**config.mk**
```make
export PLATFORM = asap7
export DESIGN_NAME = quad_capture_frame_flat
export DESIGN_NICKNAME = d
export VERILOG_FILES = /design/src/rtl/quad_capture_frame_if.sv /design/src/rtl/quad_capture_frame.sv /design/src/flat_wrapper.sv
export SDC_FILE = /design/constraint.sdc
export NUM_CORES = 2
export LEC_CHECK = 0
export CORE_MARGIN = 1.5
export CORE_UTILIZATION = 60
export CORNER = BC
export DETAILED_ROUTE_END_ITERATION = 10
export DONT_BUFFER_PORTS = 1
export PLACE_DENSITY = 0.88
export SETUP_SLACK_MARGIN = 5.0
export SLEW_MARGIN = 20
export SYNTH_ARGS = -nofsm -noshare
export SYNTH_HDL_FRONTEND = slang
export SYNTH_SLANG_ARGS = --single-unit
```
**constraint.sdc**
```tcl
# times in ps, capacitances in fF
create_clock -name clk -period 870 [get_ports clk]
set_clock_uncertainty 15 [all_clocks]
set_input_delay 0 -clock clk [delete_from_list [all_inputs] [get_ports clk]]
set_output_delay 0 -clock clk [all_outputs]
set_load 1 [all_outputs]
```
**src/rtl/quad_capture_frame_if.sv**
```systemverilog
// Pin, control and frame signals of the quadrature capture engine.
// The DUT attaches through the slave modport and the driving side through master.
interface quad_capture_frame_if #(
  parameter int NUM_CH    = 5,
  parameter int CNT_WIDTH = 32
);
  logic [NUM_CH-1:0]           quad_a;
  logic [NUM_CH-1:0]           quad_b;
  logic                        snap_req;
  logic                        clr_req;
  logic [NUM_CH-1:0]           clr_mask;
  logic [NUM_CH*CNT_WIDTH-1:0] counts;
  logic [31:0]                 time_now;
  logic [(NUM_CH+3)*32-1:0]    frame_data;
  logic                        frame_valid;
  logic                        busy;

  modport master (
    output quad_a, quad_b, snap_req, clr_req, clr_mask,
    input  counts, time_now, frame_data, frame_valid, busy
  );

  modport slave (
    input  quad_a, quad_b, snap_req, clr_req, clr_mask,
    output counts, time_now, frame_data, frame_valid, busy
  );
endinterface

```
**src/rtl/quad_capture_frame.sv**
```systemverilog
// Multi-channel 4x quadrature decoder with prescaled timestamp and a
// snapshot frame {time, counters, status, CRC-32/MPEG-2} built on request.
module quad_capture_frame #(
  parameter int NUM_CH      = 5,
  parameter int CNT_WIDTH   = 32,
  parameter int TICK_DIV    = 50,
  parameter int SYNC_STAGES = 2
) (
  input logic                 clk,
  input logic                 reset,
  quad_capture_frame_if.slave bus
);
  localparam int NW    = NUM_CH + 2;
  localparam int PW    = (TICK_DIV > 2) ? $clog2(TICK_DIV) : 1;
  localparam int IW    = $clog2(NW);
  localparam int FILLW = $clog2(SYNC_STAGES + 1);
  localparam logic [31:0] POLY = 32'h04C1_1DB7;

  typedef enum logic [1:0] {IDLE, CRC, DONE} state_t;

  state_t state, state_nxt;

  logic [SYNC_STAGES-1:0][NUM_CH-1:0] sync_a, sync_b;
  logic [NUM_CH-1:0]                  cur_a, cur_b, prev_a, prev_b, primed;
  logic [FILLW-1:0]                   fill;
  logic [NUM_CH-1:0]                  inc, dec, err_evt;
  logic [NUM_CH-1:0][1:0]             move;
  logic [NUM_CH-1:0][CNT_WIDTH-1:0]   cnt;

  logic [PW-1:0]       presc;
  logic [31:0]         tstamp;
  logic [7:0]          seq;
  logic [NUM_CH-1:0]   err;
  logic                overrun;
  logic [31:0]         status_nxt;
  logic [NW*32-1:0]    snap_words, shadow, shadow_rot;
  logic [31:0]         crc, crc_nxt;
  logic [IW-1:0]       idx;
  logic [(NUM_CH+3)*32-1:0] frame;

  logic accept, last, ov_evt, busy, frame_valid;

  function automatic logic [1:0] quad_pos(input logic a, input logic b);
    return {b, a ^ b};
  endfunction

  function automatic logic [31:0] crc_word(input logic [31:0] c, input logic [31:0] w);
    logic [31:0] r;
    r = c;
    for (int unsigned b = 0; b < 32; b++)
      r = {r[30:0], 1'b0} ^ ((r[31] ^ w[31-b]) ? POLY : '0);
    return r;
  endfunction

  assign cur_a = sync_a[SYNC_STAGES-1];
  assign cur_b = sync_b[SYNC_STAGES-1];

  always_ff @(posedge clk) begin
    if (reset) begin
      sync_a <= '0;
      sync_b <= '0;
    end else begin
      sync_a <= {sync_a[SYNC_STAGES-2:0], bus.quad_a};
      sync_b <= {sync_b[SYNC_STAGES-2:0], bus.quad_b};
    end
  end

  // Position along 00->10->11->01; a step of 2 means both pins moved at once.
  always_comb begin
    inc     = '0;
    dec     = '0;
    err_evt = '0;
    move    = '0;
    for (int unsigned i = 0; i < NUM_CH; i++) begin
      move[i] = quad_pos(cur_a[i], cur_b[i]) - quad_pos(prev_a[i], prev_b[i]);
      if (primed[i]) begin
        inc[i]     = (move[i] == 2'd1);
        dec[i]     = (move[i] == 2'd3);
        err_evt[i] = (move[i] == 2'd2);
      end
    end
  end

  always_ff @(posedge clk) begin
    if (reset) begin
      fill   <= '0;
      primed <= '0;
      prev_a <= '0;
      prev_b <= '0;
      cnt    <= '0;
    end else begin
      if (fill != FILLW'(SYNC_STAGES)) fill <= fill + FILLW'(1);
      else                             primed <= '1;
      prev_a <= cur_a;
      prev_b <= cur_b;
      for (int unsigned i = 0; i < NUM_CH; i++) begin
        if (bus.clr_req && bus.clr_mask[i]) cnt[i] <= '0;
        else if (inc[i])                    cnt[i] <= cnt[i] + CNT_WIDTH'(1);
        else if (dec[i])                    cnt[i] <= cnt[i] - CNT_WIDTH'(1);
      end
    end
  end

  always_ff @(posedge clk) begin
    if (reset) begin
      presc  <= '0;
      tstamp <= '0;
    end else if (presc == PW'(TICK_DIV - 1)) begin
      presc  <= '0;
      tstamp <= tstamp + 32'd1;
    end else begin
      presc  <= presc + PW'(1);
    end
  end

  always_ff @(posedge clk) begin
    if (reset) state <= IDLE;
    else       state <= state_nxt;
  end

  always_comb begin
    state_nxt   = state;
    accept      = 1'b0;
    last        = 1'b0;
    ov_evt      = 1'b0;
    busy        = 1'b0;
    frame_valid = 1'b0;
    unique case (state)
      IDLE: begin
        if (bus.snap_req) begin
          accept    = 1'b1;
          state_nxt = CRC;
        end
      end
      CRC: begin
        busy   = 1'b1;
        ov_evt = bus.snap_req;
        if (idx == IW'(NW - 1)) begin
          last      = 1'b1;
          state_nxt = DONE;
        end
      end
      DONE: begin
        frame_valid = 1'b1;
        ov_evt      = bus.snap_req;
        state_nxt   = IDLE;
      end
      default: state_nxt = IDLE;
    endcase
  end

  always_comb begin
    status_nxt              = '0;
    status_nxt[NUM_CH-1:0]  = err;
    status_nxt[15]          = overrun;
    status_nxt[31:24]       = seq + 8'd1;
    snap_words              = '0;
    snap_words[NW*32-1 -: 32] = tstamp;
    for (int unsigned i = 0; i < NUM_CH; i++)
      snap_words[(NW-1-i)*32-1 -: 32] = 32'(signed'(cnt[i]));
    snap_words[31:0] = status_nxt;
  end

  // The shadow rotates one word per CRC cycle so the word being hashed is
  // always in the top slot; one more rotation restores frame order.
  assign shadow_rot = {shadow[NW*32-33:0], shadow[NW*32-1 -: 32]};
  assign crc_nxt    = crc_word(crc, shadow[NW*32-1 -: 32]);

  always_ff @(posedge clk) begin
    if (reset) begin
      shadow  <= '0;
      crc     <= '0;
      idx     <= '0;
      seq     <= '0;
      err     <= '0;
      overrun <= '0;
      frame   <= '0;
    end else begin
      err     <= err | err_evt;
      overrun <= overrun | ov_evt;
      if (accept) begin
        shadow  <= snap_words;
        crc     <= '1;
        idx     <= '0;
        seq     <= seq + 8'd1;
        err     <= err_evt;
        overrun <= ov_evt;
      end
      if (state == CRC) begin
        crc    <= crc_nxt;
        shadow <= shadow_rot;
        idx    <= idx + IW'(1);
      end
      if (last) frame <= {shadow_rot, crc_nxt};
    end
  end

  assign bus.counts      = cnt;
  assign bus.time_now    = tstamp;
  assign bus.frame_data  = frame;
  assign bus.frame_valid = frame_valid;
  assign bus.busy        = busy;
endmodule

```
**src/flat_wrapper.sv**
```systemverilog
// flat-port wrapper written by rule: the top's interface ports become plain ports
module quad_capture_frame_flat 
#(
  parameter int NUM_CH      = 5,
  parameter int CNT_WIDTH   = 32,
  parameter int TICK_DIV    = 50,
  parameter int SYNC_STAGES = 2
)
  (clk, reset, bus_quad_a, bus_quad_b, bus_snap_req, bus_clr_req, bus_clr_mask, bus_counts, bus_time_now, bus_frame_data, bus_frame_valid, bus_busy);
  quad_capture_frame_if #(.NUM_CH(NUM_CH), .CNT_WIDTH(CNT_WIDTH)) bus_i ();
  input logic clk;
  input logic reset;
  input wire logic [$bits(bus_i.quad_a)-1:0] bus_quad_a;
  input wire logic [$bits(bus_i.quad_b)-1:0] bus_quad_b;
  input wire logic [$bits(bus_i.snap_req)-1:0] bus_snap_req;
  input wire logic [$bits(bus_i.clr_req)-1:0] bus_clr_req;
  input wire logic [$bits(bus_i.clr_mask)-1:0] bus_clr_mask;
  output wire logic [$bits(bus_i.counts)-1:0] bus_counts;
  output wire logic [$bits(bus_i.time_now)-1:0] bus_time_now;
  output wire logic [$bits(bus_i.frame_data)-1:0] bus_frame_data;
  output wire logic [$bits(bus_i.frame_valid)-1:0] bus_frame_valid;
  output wire logic [$bits(bus_i.busy)-1:0] bus_busy;
  assign bus_i.quad_a = bus_quad_a;
  assign bus_i.quad_b = bus_quad_b;
  assign bus_i.snap_req = bus_snap_req;
  assign bus_i.clr_req = bus_clr_req;
  assign bus_i.clr_mask = bus_clr_mask;
  assign bus_counts = bus_i.counts;
  assign bus_time_now = bus_i.time_now;
  assign bus_frame_data = bus_i.frame_data;
  assign bus_frame_valid = bus_i.frame_valid;
  assign bus_busy = bus_i.busy;
  quad_capture_frame #(.NUM_CH(NUM_CH), .CNT_WIDTH(CNT_WIDTH), .TICK_DIV(TICK_DIV), .SYNC_STAGES(SYNC_STAGES)) u_core (.clk(clk), .reset(reset), .bus(bus_i));
endmodule
```
# ---- After elaboration in Yosys (flattened, before gate mapping)
# Index checks and enable logic that the tools add are counted.
dict set report totals {
  romBits 0
  memories 0
  in_bits 19
  elab_cells 236
  regBits 762
  latch_bits 0
  ram_bits 0
}
dict set report classes {
  div_mod_pow 0
  eq_ne 22
  reduce_logical 20
  n_bitwise 76
  n_mux 75
  mul 0
  n_lt_le_gt_ge 0
  n_addsub 20
  n_shift 0
}
# operator count
set op_table {}
lappend op_table {{$xor 32x32->32} 32}
lappend op_table {{$mux 27} 32}
lappend op_table {{$mux 224} 2}
lappend op_table {{$mux 32} 12}
lappend op_table {{$add 32x1->32 const B} 6}
lappend op_table {{$sub 32x1->32 const B} 5}
lappend op_table {{$xor 1x1->1} 42}
lappend op_table {{$mux 1} 23}
lappend op_table {{$eq 2x2->1 const B} 11}
lappend op_table {{$reduce_or 2->1} 7}
lappend op_table {{$eq 2x1->1 const B} 6}
lappend op_table {{$reduce_bool 2->1} 6}
lappend op_table {{$sub 2x2->2} 5}
lappend op_table {{$add 8x1->8 const B} 1}
lappend op_table {{$add 6x1->6 const B} 1}
lappend op_table {{$eq 6x6->1 const B} 1}
lappend op_table {{$mux 3} 2}
lappend op_table {{$logic_and 1x1->1} 5}
lappend op_table {{$mux 5} 1}
lappend op_table {{$or 5x5->5} 1}
lappend op_table {{$mux 2} 2}
lappend op_table {{$ne 2x2->1 const B} 2}
lappend op_table {{$pmux 2 s2} 1}
lappend op_table {{$add 3x1->3 const B} 1}
lappend op_table {{other kinds (6)} 6}

# ---- Depth between registers and ports, before layout
dict set report depth {
  ltp_word 97
  mapped_depth 27
  ltp_nobuf 21
}

# ---- Worst setup path after synthesis
# Ideal clock, no wire load.
dict set report synth_path {
  kind {register to register}
  from {register u_core.sync_b, in the netlist u_core.cur_b[4]}
  to {register u_core.cnt, in the netlist u_core.bus.counts[158]}
  required_ps 839.9
  setup_time_ps 15.1
  arrival_ps 605.4
  slack_ps 234.5
  stages_incl_launch_ff 27
  path_cell_list {DFFHQNx1 -> BUFx2 -> XNOR2x2 -> XNOR2x2 -> OR2x2 -> BUFx2 -> OR2x2 -> INVx1 -> BUFx2 -> BUFx2 -> BUFx2 -> BUFx2 -> FAx1 -> INVx1 -> AND4x1 -> OR2x2 -> AND5x1 -> AO21x1 -> AO211x2 -> AND4x1 -> AND4x1 -> OR2x2 -> AND4x1 -> OAI22x1 -> XOR2x2 -> AND3x1 -> OA21x2}
}
dict set report synth_between {
  elab_chain_cells 5
}
# element line_no
set synth_rtl {}
lappend synth_rtl {{start, declared} quad_capture_frame.sv:23} ;# logic [SYNC_STAGES-1:0][NUM_CH-1:0] sync_a, sync_b;
lappend synth_rtl {{start signal, assigned} quad_capture_frame.sv:64} ;# sync_b <= {sync_b[SYNC_STAGES-2:0], bus.quad_b};
lappend synth_rtl {{$xor 1x1->1} quad_capture_frame.sv:44} ;# return {b, a ^ b};
lappend synth_rtl {{$sub 2x2->2 (*)} quad_capture_frame.sv:75} ;# move[i] = quad_pos(cur_a[i], cur_b[i]) - quad_pos(prev_a[i], prev_b[i]);
lappend synth_rtl {{$eq 2x1->1 or $eq 2x2->1 (tied branches)} {quad_capture_frame.sv:77, quad_capture_frame.sv:78}}
lappend synth_rtl {{$mux 1} quad_capture_frame.sv:76} ;# if (primed[i]) begin
lappend synth_rtl {{$mux 32 or $reduce_bool 2->1 (tied branches)} -}
lappend synth_rtl {{end signal, assigned by index} quad_capture_frame.sv:98} ;# else if (inc[i]) cnt[i] <= cnt[i] + CNT_WIDTH'(1);
lappend synth_rtl {{end signal, assigned by index} quad_capture_frame.sv:99} ;# else if (dec[i]) cnt[i] <= cnt[i] - CNT_WIDTH'(1);
lappend synth_rtl {{end, declared} quad_capture_frame.sv:28} ;# logic [NUM_CH-1:0][CNT_WIDTH-1:0] cnt;
# Every way passes the cells marked *; elsewhere a longest branch is shown, timed or not.
# A chain may end at the register's enable or synchronous reset.

# ---- Worst setup path after layout
dict set report layout_path {
  from {register, netlist name u_core.primed[0]}
  to {register u_core.cnt, in the netlist u_core.bus.counts[60]}
}
dict set report layout_between {
  elab_chain_cells 2
}
# element line_no
set layout_rtl {}
lappend layout_rtl {{$mux 1} quad_capture_frame.sv:76}
lappend layout_rtl {{$mux 32 or $reduce_bool 2->1 (tied branches)} -}
# Several ways; a longest one is shown, not always the timed one.

==> metrics.txt <==
Fillers=4678; initial DRC count=1641; clk sink count=762; Worst setup startpoint=u_core.primed[0]; Rel. slew slack=0.792%; Final Slew Violations=0; full die area=1270 um^2; RSZ-0062 raised after global routing=no; GRT Residual Overflow=0; Peak Freq=1370 MHz; async set-reset flop share out of synthesis=0%; HPWL Detailed=11.6 mm; most common cell in the netlist=DFFHQNx1; DR WL M4=2.33 mm; Setup TNS=0 ps; Final min period=733 ps; share of cells above drive strength 1=35.3%; Yosys reg bits=762; Worst R2R Setup Slack=137 ps; vias in the first global route=37.7k; drt wl/cell=3.34 um; cell taking the most area after synthesis=DFFHQNx1; Post-synth top cells=762 x DFFHQNx1, 652 x BUFx2, 520 x INVx1; synth warn=1; post-CTS setup buffer count=0; routability cong.=0.640; Min Hold Slack=2.46 ps; syn_nets=4954; Final ANT Viol Nets=0; largest net degree at the start of global routing=205; max layer used=M7; Synth area leaders=DFFHQNx1 35%, XNOR2x2 9.9%, OA211x2 8.6%; Tcrit/Tclk final=84.2%; CP required=921 ps; sequential fraction of the synthesis area=34.9%; Die Span Y=35.6 um; Area growth syn-to-layout=-0.490%; Skew-Pair Late Insertion Delay=81 ps; final wirelength=16.2 mm; Final Hold Fails=0; Synth Flop Type=DFFHQNx1; fin area=634 um^2; reg2reg start=u_core.primed[0]; Ports=469; HP Start=bus_quad_b[1]; # nets final=4536; Post-Syn Area=637 um^2; Remaining DRCs=0; CTS tree=done; worst-margin pin slew=317 ps; cells after synthesis=4930; Critical Path AT=784 ps; M3 WL=7.82 mm; Unique masters post-synth=43; ANT cells=0; crit path capture type=flip-flop; dpl cell area=603 um^2; Initial Util=60.4%; max capacitance violation total=0; WS Path Type=flip-flop to flip-flop; Die W=35.6 um; CTS clock-pin slew for the worst setup and hold paths=23 ps; Site Rows=120; Via Count=44.4k; GR Util All Layers=14.4%; IO Port Bufs=0; vias per inst=9.17; TritonRoute pass-1 iters=4; top-area cell type share of the netlist area=34.9%; HP Class=input port to flip-flop; first-pass GRT wire length=23.1 mm; highest net fanout along the worst path=47; Bufs on Longest Clock Path=3; Final setup viols=0; Mean Syn Cell Area=0.129 um^2; TritonCTS Buffers=40; core region area=1060 um^2; clock root buffer=BUFx8; CP Launch Type=flip-flop; status=complete, no violations; M2 WL=5.34 mm; H-Tree Depth=2
## through the flow
stage | setup slack, ps | util [%] | instances
finish | 137 | 60.1 | 4842
global route | 115 | 60.1 | 4842
CTS | 155 | 59.8 | 4832
detailed placement | 165 | 57.1 | 4605
global placement | 174 | 57.0 | 4600
floorplan | 234 | - | 4930
## cell type report
cell class                      instances  area [um^2]  share of cell area [%]
Multi-Input combinational cell       2993          345                    54.3
Sequential cell                       762          222                    35.0
Inverter                              520         22.8                    3.60
Timing Repair Buffer                  195         18.7                    2.96
Clock buffer                           54         15.1                    2.38
Tap cell                              301         8.78                    1.38
Clock inverter                         17         1.87                   0.294
## sequential cells by signal, summed over array words and instances (netlist names), 5 cells and up
| name | flops |
|---|---|
| u_core.prev_b | 5 |
| u_core.err | 5 |
| u_core.sync_a | 5 |
| u_core.bus.frame_data | 256 |
| u_core.bus.time_now | 32 |
| u_core.cur_b | 5 |
| u_core.cur_a | 5 |
| u_core.prev_a | 5 |
| u_core.crc | 32 |
| u_core.sync_b | 5 |
| u_core.shadow | 224 |
| u_core.bus.counts | 160 |
| u_core.presc | 6 |
| u_core.seq | 8 |
## logic make-up (layout without fill, tap and decap cells)
| logic type | after synthesis | in the layout | synth area share [%] |
|---|---|---|---|
| XOR/XNOR | 474 | 474 | 11.9 |
| AO/OA/AOI/OAI | 1375 | 1375 | 25.5 |
| AND/OR/NAND/NOR | 1139 | 1139 | 16.5 |
| flip-flops | 762 | 762 | 34.9 |
| adder cells (fa/ha/maj) | 5 | 5 | 0.160 |
| buffers and inverters | 1175 | 786 | 11.1 |
## what timing repair did
action | CTS | global route
hold buffers | 156 | 0
resized for setup | 0 | 0
hold endpoints to repair | 394 | 0
## worst paths after layout
check / endpoint / cells past startpoint
min reg2reg: u_core.cur_a[1] / 1
min: u_core.sync_b[1] / 9
max: u_core.bus.counts[60] / 20
max reg2reg: u_core.bus.counts[60] / 20
## cells in the final DEF, fill, tap and decap left out, types with 5 or more instances in the layout
| cell type | Yosys | final |
|---|---|---|
| DFFHQNx1 | 762 | 761 |
| INVx1 | 520 | 518 |
| OA211x2 | 472 | 472 |
| XNOR2x2 | 393 | 393 |
| NAND2x1 | 329 | 328 |
| AO21x1 | 320 | 318 |
| AOI211x1 | 205 | 205 |
| OA21x2 | 194 | 194 |
| AND3x1 | 188 | 188 |
| BUFx2 | 652 | 160 |
| AND2x2 | 130 | 130 |
| OR3x1 | 121 | 121 |
| AND4x1 | 89 | 89 |
| OR4x1 | 86 | 86 |
| XOR2x2 | 80 | 80 |
| NOR2x1 | 80 | 79 |
| AOI21x1 | 67 | 67 |
| OAI21x1 | 56 | 56 |
| BUFx16f | 0 | 43 |
| OR5x1 | 40 | 40 |
| OR2x2 | 32 | 32 |
| AND5x1 | 27 | 27 |
| OAI22x1 | 25 | 25 |
| BUFx6f | 0 | 13 |
| BUFx3 | 2 | 12 |
| INVx3 | 0 | 8 |
| OA22x2 | 8 | 8 |
| AO32x1 | 7 | 7 |
| AO22x1 | 6 | 6 |
| INVx5 | 0 | 6 |
| BUFx24 | 0 | 6 |
| NAND3x1 | 5 | 5 |
| FAx1 | 5 | 5 |
| BUFx8 | 0 | 5 |
| BUFx12 | 0 | 5 |
## layer usage
metal	vias to the layer above	global-route usage [%]
M1	15800	-
M2	24000	32.6
M3	4072	29.2
M4	500	5.13
M5	10	3.41
M6	4	0.125
M7	-	0.0918
## worst max-delay path: stages, from the launching register on
cell and delay, ps:
DFFHQNx1 93, INVx1 82, NAND3x1 109, INVx1 15
BUFx3 45, FAx1 37, INVx1 22, AND4x1 20
AND5x1 19, OA21x2 20, OR4x1 32, AO21x1 25
OA21x2 16, OR2x2 18, OA21x2 18, OR4x1 26
AND3x1 16, XNOR2x2 23, OR3x1 13, AND3x1 18
BUFx2 13
Power is left out: the tool's default activity adds up to more than one toggle a clock period on the data nets, which glitch-free logic cannot reach.
